`src/rtl/branch_predictor_table.sv`:
```
// PC-indexed table of saturating direction counters with branch/mispredict statistics.
// Optional global-history (gshare) indexing is enabled by defining GSHARE_EN.
module branch_predictor_table #(
  parameter int IDX_BITS  = 4,
  parameter int CNT_BITS  = 2,
  parameter int INIT_CNT  = 2 ** (CNT_BITS - 1),
  parameter int HIST_BITS = 4
) (
  input  logic                clk_i,
  input  logic                rst_i,
  input  logic                lookup_valid_i,
  input  logic [31:0]         lookup_pc_i,
  output logic                predict_o,
  output logic [IDX_BITS-1:0] predict_idx_o,
  input  logic                update_valid_i,
  input  logic [IDX_BITS-1:0] update_idx_i,
  input  logic                update_taken_i,
  input  logic                update_mispredict_i,
  output logic [31:0]         branch_cnt_o,
  output logic [31:0]         mispredict_cnt_o
);

  localparam int ENTRIES = 1 << IDX_BITS;
  localparam logic [CNT_BITS-1:0] CNT_MAX  = '1;
  localparam logic [CNT_BITS-1:0] INIT_VAL = CNT_BITS'(INIT_CNT);

  logic [IDX_BITS-1:0]               lookup_idx;
  logic [ENTRIES-1:0][CNT_BITS-1:0]  cnt_vec;
  logic [31:0]                       branch_cnt_reg;
  logic [31:0]                       mispredict_cnt_reg;
  logic                              unused_pc_bits;

  // Byte-offset and upper PC bits never contribute to the index.
  assign unused_pc_bits = ^{lookup_pc_i[31:IDX_BITS+2], lookup_pc_i[1:0]};

`ifdef GSHARE_EN
  logic [HIST_BITS-1:0] ghr_reg;
  logic [HIST_BITS-1:0] ghr_next;

  // Truncating the concatenation drops the oldest bit, which also covers HIST_BITS=1.
  assign ghr_next = HIST_BITS'({ghr_reg, update_taken_i});

  always_ff @(posedge clk_i) begin
    if (rst_i) begin
      ghr_reg <= '0;
    end else if (update_valid_i) begin
      ghr_reg <= ghr_next;
    end
  end

  assign lookup_idx = lookup_pc_i[IDX_BITS+1:2] ^ IDX_BITS'(ghr_reg);
`else
  localparam int unused_hist_bits = HIST_BITS;
  assign lookup_idx = lookup_pc_i[IDX_BITS+1:2];
`endif

  genvar gi;
  generate
    for (gi = 0; gi < ENTRIES; gi++) begin : g_entry
      logic [CNT_BITS-1:0] cnt_reg;
      logic [CNT_BITS-1:0] cnt_next;

      always_comb begin
        cnt_next = cnt_reg;
        if (update_valid_i && (update_idx_i == IDX_BITS'(gi))) begin
          if (update_taken_i) begin
            if (cnt_reg != CNT_MAX) cnt_next = cnt_reg + CNT_BITS'(1);
          end else begin
            if (cnt_reg != '0) cnt_next = cnt_reg - CNT_BITS'(1);
          end
        end
      end

      always_ff @(posedge clk_i) begin
        if (rst_i) begin
          cnt_reg <= INIT_VAL;
        end else begin
          cnt_reg <= cnt_next;
        end
      end

      assign cnt_vec[gi] = cnt_reg;
    end
  endgenerate

  // Lookup reads the registered state, so a same-cycle update is not bypassed.
  assign predict_idx_o = lookup_idx;
  assign predict_o     = lookup_valid_i & cnt_vec[lookup_idx][CNT_BITS-1];

  always_ff @(posedge clk_i) begin
    if (rst_i) begin
      branch_cnt_reg     <= '0;
      mispredict_cnt_reg <= '0;
    end else if (update_valid_i) begin
      if (branch_cnt_reg != '1) branch_cnt_reg <= branch_cnt_reg + 32'd1;
      if (update_mispredict_i && (mispredict_cnt_reg != '1)) begin
        mispredict_cnt_reg <= mispredict_cnt_reg + 32'd1;
      end
    end
  end

  assign branch_cnt_o     = branch_cnt_reg;
  assign mispredict_cnt_o = mispredict_cnt_reg;

endmodule
```
`config.mk`:
```
export PLATFORM = asap7
export DESIGN_NAME = branch_predictor_table
export DESIGN_NICKNAME = d
export VERILOG_FILES = /design/src/rtl/branch_predictor_table.sv
export SDC_FILE = /design/constraint.sdc
export NUM_CORES = 1
export LEC_CHECK = 0
export BUFFER_PORTS_ARGS = -buffer_cell BUFx3_ASAP7_75t_R
export CORE_UTILIZATION = 60
export CORNER = WC
export DETAILED_ROUTE_END_ITERATION = 10
export PLACE_DENSITY = 0.85
export SYNTH_ARGS = -nofsm -noshare
export SYNTH_HDL_FRONTEND = slang
export SYNTH_SLANG_ARGS = --single-unit
```
`constraint.sdc`:
```
# times in ps, capacitances in fF
create_clock -name clk_i -period 1474 [get_ports clk_i]
set_input_delay 73.7 -clock clk_i [delete_from_list [all_inputs] [get_ports clk_i]]
set_output_delay 73.7 -clock clk_i [all_outputs]
set_load 10 [all_outputs]
```
==> flow_metrics.env, run 1 <==
export IMPL_status="finished clean"
export IMPL_worstSetupStartpointType="register"
export IMPL_ant_nets=0
export IMPL_grt_busiest_layer="M2"
export IMPL_antenna_cells=0
export IMPL_grt_use_m2_pct=24.4
export IMPL_drc=0
export IMPL_nets=820
export IMPL_gp_routability_congestion=0.576
export IMPL_cts_resized=0
export IMPL_final_util_pct=66.4
export IMPL_wl_m2_um=642
export IMPL_grt_usage_pct=11.0
export IMPL_ios=111
export IMPL_final_common_cell="INVx1"
export IMPL_rsz0062_at_grt="false"
export IMPL_cts_root_buffer="BUFx4"
export IMPL_holdCritPathClass="in2reg"
export IMPL_numPortBuffers=82
export IMPL_grt_pass1_vias=6373
export IMPL_fp_dieArea_um2=198
export IMPL_avgSynthCellArea_um2=0.120
export IMPL_synth_top_cell_area_share_pct=32.1
export IMPL_vias=6733
export IMPL_die_w_um=14.1
export IMPL_max_cap_violations=0
export IMPL_tns_ps=0
export IMPL_crit_top_cell="OR4x1"
export IMPL_placed_cell_area_um2=92.9
export IMPL_syn_nets=770
export IMPL_clk_latency_ps=96
export IMPL_async_flop_share_pct=0
export IMPL_syn_to_final_growth_pct=8.39
export IMPL_postCtsHoldBufs=0
export IMPL_maxSlewViolCount=0
export IMPL_cts_max_level=3
export IMPL_slowest_stage="DFFHQNx1"
export IMPL_start_util_pct=61.3
export IMPL_r2r_start="mispredict_cnt_o[0]$_SDFFE_PP0P_"
export IMPL_final_cell_mix="INVx1 (110), DFFHQNx1 (96), BUFx3 (82), NAND2x1 (69), AO21x1 (68)"
export IMPL_hold_depth=2
export IMPL_syn_inst=728
export IMPL_finalClockSkew_ps=6.46
export IMPL_first_pass_iters=4
export IMPL_cellPowerDensity_mw_per_mm2=1240
export IMPL_wl_per_cell_um=2.05
export IMPL_drtIter0Drc=201
export IMPL_r2r_end="mispredict_cnt_o[6]$_SDFFE_PP0P_"
export IMPL_fmax_ghz=1.56
export IMPL_die_h_um=14.1
export IMPL_crit_path_end="mispredict_cnt_o[6]$_SDFFE_PP0P_"
export IMPL_yosysWarningCount=1
export IMPL_cp_max_fo=30
export IMPL_drive_gt1_share_pct=26.9
export IMPL_rrSetupSlack_ps=833
export IMPL_grt_pass1_wl_mm=2.90
export IMPL_clock_sinks=96
export IMPL_final_area_um2=94.6
export IMPL_numCtsBuffers=9
export IMPL_irDropWorstVdd_v=0.000452
export IMPL_finalCritPeriodShare_pct=43.5
export IMPL_worstMarginPinSlew_ps=232
export IMPL_yosysSeqAreaShare_pct=32.1
export IMPL_totalWireLength_mm=1.78
export IMPL_avgViaCountPerCell=7.74
export IMPL_wl_m3_um=918
export IMPL_cp_slowest_stage_delay_ps=115
export IMPL_fin_hold_ws_ps=34.7
export IMPL_grt_util_m3_pct=23.6
export IMPL_yosys_area_top_type="DFFHQNx1"
export IMPL_num_fill_cells=747
export IMPL_yosysUniqueCellTypes=37
export IMPL_synth_area_leaders="DFFHQNx1 (32%), NAND2x1 (6.9%), AO21x1 (6.8%)"
export IMPL_grt_max_degree=35
export IMPL_fin_crit_ps=641
export IMPL_p_leak_nw=1250
export IMPL_ys_flop_type="DFFHQNx1"
export IMPL_grt_overflow_total=0
export IMPL_crit_path_cell_trace="OR4x1, OR4x2, OR4x1, BUFx2, NAND3x1, AND3x2"
export IMPL_hold_viol_final=0
export IMPL_max_clock_path_buffers=2
export IMPL_cts_tree="built"
export IMPL_crit_path_end_kind="register"
export IMPL_r2r_worst_path_cells=6
export IMPL_required_ps=1549
export IMPL_wl_m4_um=177
export IMPL_ys_seq_elements=96
export IMPL_dp_hpwl_mm=1.31
export IMPL_arrival_ps=715
export IMPL_syn_area_um2=87.2
export IMPL_slew_headroom_pct=27.4
export IMPL_postCtsSetupRepairBufs=0
export IMPL_clk_transition_reported_paths_ps=42
export IMPL_report_final_setup_viol=0
export IMPL_core_area_um2=142
export IMPL_grt_use_m4_pct=2.69
export IMPL_worstSetupStartpoint="mispredict_cnt_o[0]$_SDFFE_PP0P_"
export IMPL_critPathKind="reg2reg"
export IMPL_num_rows=44
## power by group
part	leakage [nW]	switching, W	internal, W
clock network	27.3	0.0000194	0.0000145
registers	256	0.00000212	0.0000637
logic	968	0.00000945	0.00000691
## synth_stat cells, types with 7 or more instances
| library cell | instances |
|---|---|
| AND4x1 | 15 |
| DFFHQNx1 | 96 |
| OR2x2 | 11 |
| AND3x2 | 7 |
| NOR2x1 | 25 |
| OR3x1 | 34 |
| AND2x2 | 32 |
| INVx1 | 111 |
| NAND2x1 | 69 |
| AO21x1 | 68 |
| BUFx3 | 7 |
| NOR3x1 | 7 |
| OA21x2 | 16 |
| OR5x1 | 8 |
| BUFx2 | 32 |
| OR4x1 | 32 |
| AND3x1 | 27 |
| OA211x2 | 15 |
| AOI211x1 | 8 |
| AOI21x1 | 24 |
| OA31x2 | 7 |
| AND5x1 | 20 |
| AO22x1 | 16 |
## area by class of cell
class	instances	area [um2]	area share (%)
inverter	111	4.88	5.17
sequential	96	28.0	29.6
timing repair buffer	85	7.39	7.82
clock buffer	13	1.47	1.56
tap	88	2.57	2.71
clock inverter	2	0.146	0.154
multi-input combinational	475	50.1	53.0
## cells by family after synthesis
| logic type | after synthesis | synth area share [%] |
|---|---|---|
| xor gates and xnor gates | 5 | 0.919 |
| DFF | 96 | 32.1 |
| AOI/OAI and AO/OA | 167 | 22.5 |
| buffers and inverters | 157 | 10.5 |
| and+or+nand+nor | 303 | 34.0 |
## worst min-delay path by stage
stage | startpoint | end | slack [ps]
global placement | branch_cnt_o[31]$_SDFFE_PP0P_ | branch_cnt_o[31]$_SDFFE_PP0P_ | 85
global route | rst_i | mispredict_cnt_o[18]$_SDFFE_PP0P_ | 32
floorplan | branch_cnt_o[31]$_SDFFE_PP0P_ | branch_cnt_o[31]$_SDFFE_PP0P_ | 81
detailed placement | branch_cnt_o[31]$_SDFFE_PP0P_ | branch_cnt_o[31]$_SDFFE_PP0P_ | 88
finish | rst_i | mispredict_cnt_o[26]$_SDFFE_PP0P_ | 35
CTS | rst_i | g_entry[1].cnt_reg[0]$_SDFFE_PP0P_ | 34
## worst max-delay path, delay by kind of cell, from the launching register on
family | cells | cell delay [ps]
DFF | 1 | 115
buffers and inverters | 1 | 110
and+or+nand+nor | 5 | 379
## layer usage
metal	vias up	part of all wire, %
M6	0	0
M2	3641	36
M5	0	2.4
M7	-	0
M3	411	52
M4	54	9.9
M1	2627	-
## per-stage QoR
step	std cells	power [W]	setup slack, ps
2_1_floorplan	728	0.0000835	970
3_3_place_gp	855	0.0000854	858
3_5_place_dp	855	0.0000859	849
4_1_cts	870	0.000117	844
5_1_grt	870	0.000120	820
6_report	870	0.000117	833
(Power assumes the default switching activity.)
==> run 2, diff against run 1 <==
CORE_UTILIZATION = 58   (was 60)
PLACE_DENSITY = 0.83   (was 0.85)
clock period = 590 ps   (was 1474 ps; I/O delays follow)
==> run 2 against run 1 <==
Die area up 3.0%. Cell area up 1.7%. Non-clock buffer count up 11. Clock-buffer cell count up 1. Utilization down 1.5 points. Worst setup slack worse by 770 ps. Power rose to 2.7 times the previous value. Critical path depth down 1. Hold slack worse by 12 ps.
==> flow_metrics.env, run 2 (synthesis results as in run 1) <==
export IMPL_slew_headroom_pct=23.3
export IMPL_grt_overflow_total=0
export IMPL_clock_sinks=96
export IMPL_tns_ps=0
export IMPL_drtIter0Drc=167
export IMPL_clk_latency_ps=98
export IMPL_gp_routability_congestion=0.573
export IMPL_critPathKind="reg2reg"
export IMPL_ant_nets=0
export IMPL_final_util_pct=64.9
export IMPL_postCtsHoldBufs=3
export IMPL_numCtsBuffers=9
export IMPL_worstMarginPinSlew_ps=246
export IMPL_holdCritPathClass="in2reg"
export IMPL_fmax_ghz=1.91
export IMPL_rsz0062_at_grt="false"
export IMPL_postCtsSetupRepairBufs=0
export IMPL_p_sw_share_pct=25.2
export IMPL_p_comb_share_pct=13.4
export IMPL_maxSlewViolCount=0
export IMPL_fin_crit_ps=523
export IMPL_core_area_um2=148
export IMPL_final_area_um2=96.2
export IMPL_final_common_cell="INVx1"
export IMPL_r2r_start="branch_cnt_o[0]$_SDFFE_PP0P_"
export IMPL_numPortBuffers=82
export IMPL_die_w_um=14.3
export IMPL_report_final_setup_viol=0
export IMPL_first_pass_iters=4
export IMPL_fin_cells=884
export IMPL_clk_transition_reported_paths_ps=44
export IMPL_ios=111
export IMPL_final_cell_mix="INVx1 (110), DFFHQNx1 (96), BUFx3 (83), NAND2x1 (69), AO21x1 (68)"
export IMPL_totalWireLength_mm=1.76
export IMPL_fp_dieArea_um2=203
export IMPL_grt_usage_pct=10.4
export IMPL_cts_max_level=3
export IMPL_max_clock_path_buffers=2
export IMPL_rrSetupSlack_ps=67
export IMPL_r2r_worst_path_cells=5
export IMPL_arrival_ps=600
export IMPL_finalCritPeriodShare_pct=88.6
export IMPL_place_inst=864
export IMPL_vias=6657
export IMPL_clkPwrFrac_pct=34.5
export IMPL_avgViaCountPerCell=7.53
export IMPL_drc=0
export IMPL_wl_per_cell_um=1.99
export IMPL_finalClockSkew_ps=7.86
export IMPL_placed_cell_area_um2=93.6
export IMPL_crit_path_end_kind="register"
export IMPL_cellPowerDensity_mw_per_mm2=3290
export IMPL_hold_depth=4
export IMPL_max_cap_violations=0
export IMPL_worstSetupStartpoint="branch_cnt_o[0]$_SDFFE_PP0P_"
export IMPL_cts_tree="built"
export IMPL_num_rows=45
export IMPL_drive_gt1_share_pct=28.0
export IMPL_antenna_cells=0
export IMPL_seqPwrFrac_pct=52.0
export IMPL_syn_to_final_growth_pct=10.3
export IMPL_cts_root_buffer="BUFx4"
export IMPL_start_util_pct=58.8
export IMPL_grt_pass1_wl_mm=2.85
export IMPL_irDropWorstVdd_v=0.00154
export IMPL_die_h_um=14.3
export IMPL_p_leak_nw=1290
export IMPL_required_ps=667
export IMPL_hold_end="mispredict_cnt_o[14]$_SDFFE_PP0P_"
export IMPL_internal_power_w=0.000235
export IMPL_grt_pass1_vias=6336
export IMPL_nets=831
export IMPL_dp_hpwl_mm=1.30
export IMPL_hold_viol_final=0
export IMPL_worstSetupStartpointType="register"
export IMPL_cts_resized=0
export IMPL_p_switching_w=0.0000798
export IMPL_status="finished clean"
export IMPL_r2r_end="branch_cnt_o[6]$_SDFFE_PP0P_"
export IMPL_cp_max_fo=20
export IMPL_worstHoldStart="update_mispredict_i"
export IMPL_grt_max_degree=52
-- run 2: cell count changes in the layout (fill, tap and decap cells not counted) --
cell    before  now
BUFx3       82   83
BUFx4f       0    1
BUFx5        0    1
BUFx2        5   13
BUFx24       0    2
BUFx10       2    1
-- run 2: worst max-delay path by stage --
stage / end / slack, ps / depth (start not counted)
finish: branch_cnt_o[6]$_SDFFE_PP0P_ / 67 / 5
global route: branch_cnt_o[6]$_SDFFE_PP0P_ / 57 / 5
CTS: branch_cnt_o[6]$_SDFFE_PP0P_ / 72 / 5
detailed placement: branch_cnt_o[6]$_SDFFE_PP0P_ / 78 / 5
global placement: branch_cnt_o[6]$_SDFFE_PP0P_ / 84 / 5
floorplan: mispredict_cnt_o[17]$_SDFFE_PP0P_ / 86 / 8
-- run 2: critical path, stage by stage (launching register included) --
cell      delay (ps)
DFFHQNx1         111
OR4x1            106
OR4x1             95
OA31x2            91
NAND3x2           47
AND3x2            47
-- run 2: stage by stage --
step / hold WS (ps) / total power (W) / setup slack [ps]
after global routing: 21.0 / 0.000324 / 56.5
after global placement: 86.8 / 0.000212 / 84.0
after CTS: 0.843 / 0.000317 / 71.7
after floorplan: 80.8 / 0.000207 / 85.6
after detailed placement: 86.5 / 0.000213 / 77.9
final: 23.2 / 0.000316 / 67.2
-- run 2: power by group through the flow --
stage                     sequential [W]  clock, W  combinational, W
after floorplan                 0.000170         0         0.0000368
after global placement          0.000171         0         0.0000410
after detailed placement        0.000171         0         0.0000420
after CTS                       0.000164  0.000110         0.0000425
after global routing            0.000165  0.000115         0.0000445
final                           0.000165  0.000109         0.0000425
-- run 2: area by class of cell --
cell class	count	area, um2
Fill cell	780	52.1
Multi-Input combinational cell	475	50.1
Sequential cell	96	28.0
Timing Repair Buffer	96	8.25
Inverter	111	4.88
Tap cell	90	2.62
Clock buffer	14	2.19
Clock inverter	2	0.146
-- run 2: per-layer routing --
metal,GRT usage (%),wire length (um)
M7,0,0
M6,0,0
M5,2.53,39
M4,3.17,190
M3,21.8,891
M2,22.7,637
==> run 3, diff against run 2 <==
SKIP_LAST_GASP = 1   (was default)
clock period = 555 ps   (was 590 ps; I/O delays follow)
==> run 3 against run 2 <==
Via count is 1.9% higher. Critical path type unchanged. Sequential power up 6%. Cell count grew 0.57%. Critical endpoint is now mispredict_cnt_o[8]$_SDFFE_PP0P_. Global-route usage increased by 0.31 points. Fmax up 2.6%. Non-clock buffer count grew 5.
==> flow_metrics.env, run 3 (synthesis results as in run 1) <==
export IMPL_status="finished clean"
export IMPL_grt_pass1_wl_mm=2.96
export IMPL_final_cell_mix="INVx1 (110), DFFHQNx1 (96), BUFx3 (84), NAND2x1 (69), AO21x1 (68)"
export IMPL_rsz0062_at_grt="false"
export IMPL_final_common_cell="INVx1"
export IMPL_p_leak_nw=1290
export IMPL_numPortBuffers=82
export IMPL_hold_viol_final=0
export IMPL_internal_power_w=0.000240
export IMPL_clock_sinks=96
export IMPL_crit_buf_inv=1
export IMPL_regArea_um2=28.0
export IMPL_ios=111
export IMPL_vias=6781
export IMPL_required_ps=630
export IMPL_num_fill_cells=746
export IMPL_p_switching_w=0.0000857
export IMPL_slowest_stage="DFFHQNx1"
export IMPL_cpLargestDelayFamily="simple AND/OR/NAND/NOR gates"
export IMPL_holdCritPathClass="in2reg"
export IMPL_maxSlewViolCount=0
export IMPL_syn_to_final_growth_pct=10.4
export IMPL_wl_m2_um=646
export IMPL_num_rows=45
export IMPL_first_pass_iters=4
export IMPL_clk_latency_ps=98
export IMPL_tns_ps=0
export IMPL_totalWireLength_mm=1.81
export IMPL_top_layer="M5"
export IMPL_crit_path_end_kind="register"
export IMPL_cellPowerDensity_mw_per_mm2=3390
export IMPL_finalCritPeriodShare_pct=91.8
export IMPL_postCtsHoldBufs=1
export IMPL_irDropWorstVdd_v=0.00116
export IMPL_dp_hpwl_mm=1.33
export IMPL_grt_usage_pct=10.7
export IMPL_fin_crit_ps=510
export IMPL_cp_slowest_stage_delay_ps=105
export IMPL_cts_root_buffer="BUFx4"
export IMPL_start_util_pct=58.8
export IMPL_grt_overflow_total=0
export IMPL_p_comb_share_pct=13.8
export IMPL_grt_max_degree=58
export IMPL_clk_transition_reported_paths_ps=43
export IMPL_ant_nets=0
export IMPL_postCtsSetupRepairBufs=0
export IMPL_arrival_ps=584
export IMPL_fin_hold_ws_ps=3.91
export IMPL_die_w_um=14.3
export IMPL_worstMarginPinSlew_ps=231
export IMPL_drtIter0Drc=113
export IMPL_report_final_setup_viol=0
export IMPL_max_cap_violations=0
export IMPL_cts_tree="built"
export IMPL_drive_gt1_share_pct=28.4
export IMPL_cts_max_level=3
export IMPL_crit_top_cell="OR4x1"
export IMPL_antenna_cells=0
export IMPL_finalClockSkew_ps=6.91
export IMPL_grt_pass1_vias=6523
export IMPL_cp_max_fo=26
export IMPL_wl_per_cell_um=2.03
export IMPL_core_area_um2=148
export IMPL_avgViaCountPerCell=7.63
export IMPL_slew_headroom_pct=27.7
export IMPL_fp_dieArea_um2=203
export IMPL_die_h_um=14.3
export IMPL_seqPwrFrac_pct=53.5
export IMPL_fmax_ghz=1.96
export IMPL_final_util_pct=65.0
export IMPL_numCtsBuffers=9
export IMPL_cts_resized=0
export IMPL_multi_input_area_um2=50.1
export IMPL_clkPwrFrac_pct=32.7
export IMPL_p_sw_share_pct=26.2
export IMPL_max_clock_path_buffers=2
export IMPL_critPathKind="reg2reg"
export IMPL_gp_routability_congestion=0.583
export IMPL_drc=0
export IMPL_wl_m4_um=183
export IMPL_rrSetupSlack_ps=45
export IMPL_crit_path_cell_trace="OR4x1, OR4x2, OR4x1, BUFx6f, NAND3x1, AND3x2"
export IMPL_worstSetupStartpointType="register"
export IMPL_nets=836
export IMPL_wl_m3_um=932
run 3: cell types whose count changed in the layout (fill, tap and decap cells not counted):
cell | before | now
INVx3 | 3 | 4
BUFx3 | 83 | 84
BUFx24 | 2 | 1
BUFx2 | 13 | 17
BUFx5 | 1 | 0
BUFx4f | 1 | 0
BUFx10 | 1 | 2
BUFx6f | 0 | 1
run 3: area by class of cell:
| type | instances | share of cell area [%] |
|---|---|---|
| clock buffers | 13 | 1.91 |
| repair buffers | 101 | 8.99 |
| flip-flops and latches | 96 | 29.1 |
| multi-input cells | 475 | 52.0 |
| well taps | 90 | 2.72 |
| inverters | 111 | 5.07 |
| clock inverters | 3 | 0.227 |
run 3: power by group through the flow:
stage | combinational (W) | sequential (W) | clock [W]
detailed placement | 0.0000446 | 0.000182 | 0
CTS | 0.0000449 | 0.000175 | 0.000107
floorplan | 0.0000390 | 0.000181 | 0
global placement | 0.0000436 | 0.000181 | 0
global route | 0.0000470 | 0.000175 | 0.000112
finish | 0.0000449 | 0.000175 | 0.000107
run 3: worst min-delay path, stage by stage:
cell      delay, ps
BUFx2            19
BUFx3            50
AOI211x1         27
run 3: metal layers:
metal / GRT usage (%) / vias up
M3: 22.8 / 470
M6: 0 / 0
M2: 23.2 / 3596
M4: 2.70 / 54
M5: 2.95 / 0
M7: 0 / -
M1: - / 2661
run 3: final timing paths:
check	startpoint	endpoint	cells past startpoint
setup / recovery	mispredict_cnt_o[1]$_SDFFE_PP0P_	mispredict_cnt_o[8]$_SDFFE_PP0P_	6
hold / removal	rst_i	branch_cnt_o[19]$_SDFFE_PP0P_	3
setup reg to reg	mispredict_cnt_o[1]$_SDFFE_PP0P_	mispredict_cnt_o[8]$_SDFFE_PP0P_	6
hold reg to reg	branch_cnt_o[31]$_SDFFE_PP0P_	branch_cnt_o[31]$_SDFFE_PP0P_	1
run 3: per-stage QoR:
step	cell area [um2]	instances	setup slack [ps]	power, W
floorplan	87.2	728	50.6	0.000220
global placement	94.2	872	63.4	0.000225
detailed placement	94.2	872	57.0	0.000227
CTS	96.3	889	50.7	0.000327
global route	96.3	889	29.6	0.000334
finish	96.3	889	45.5	0.000327
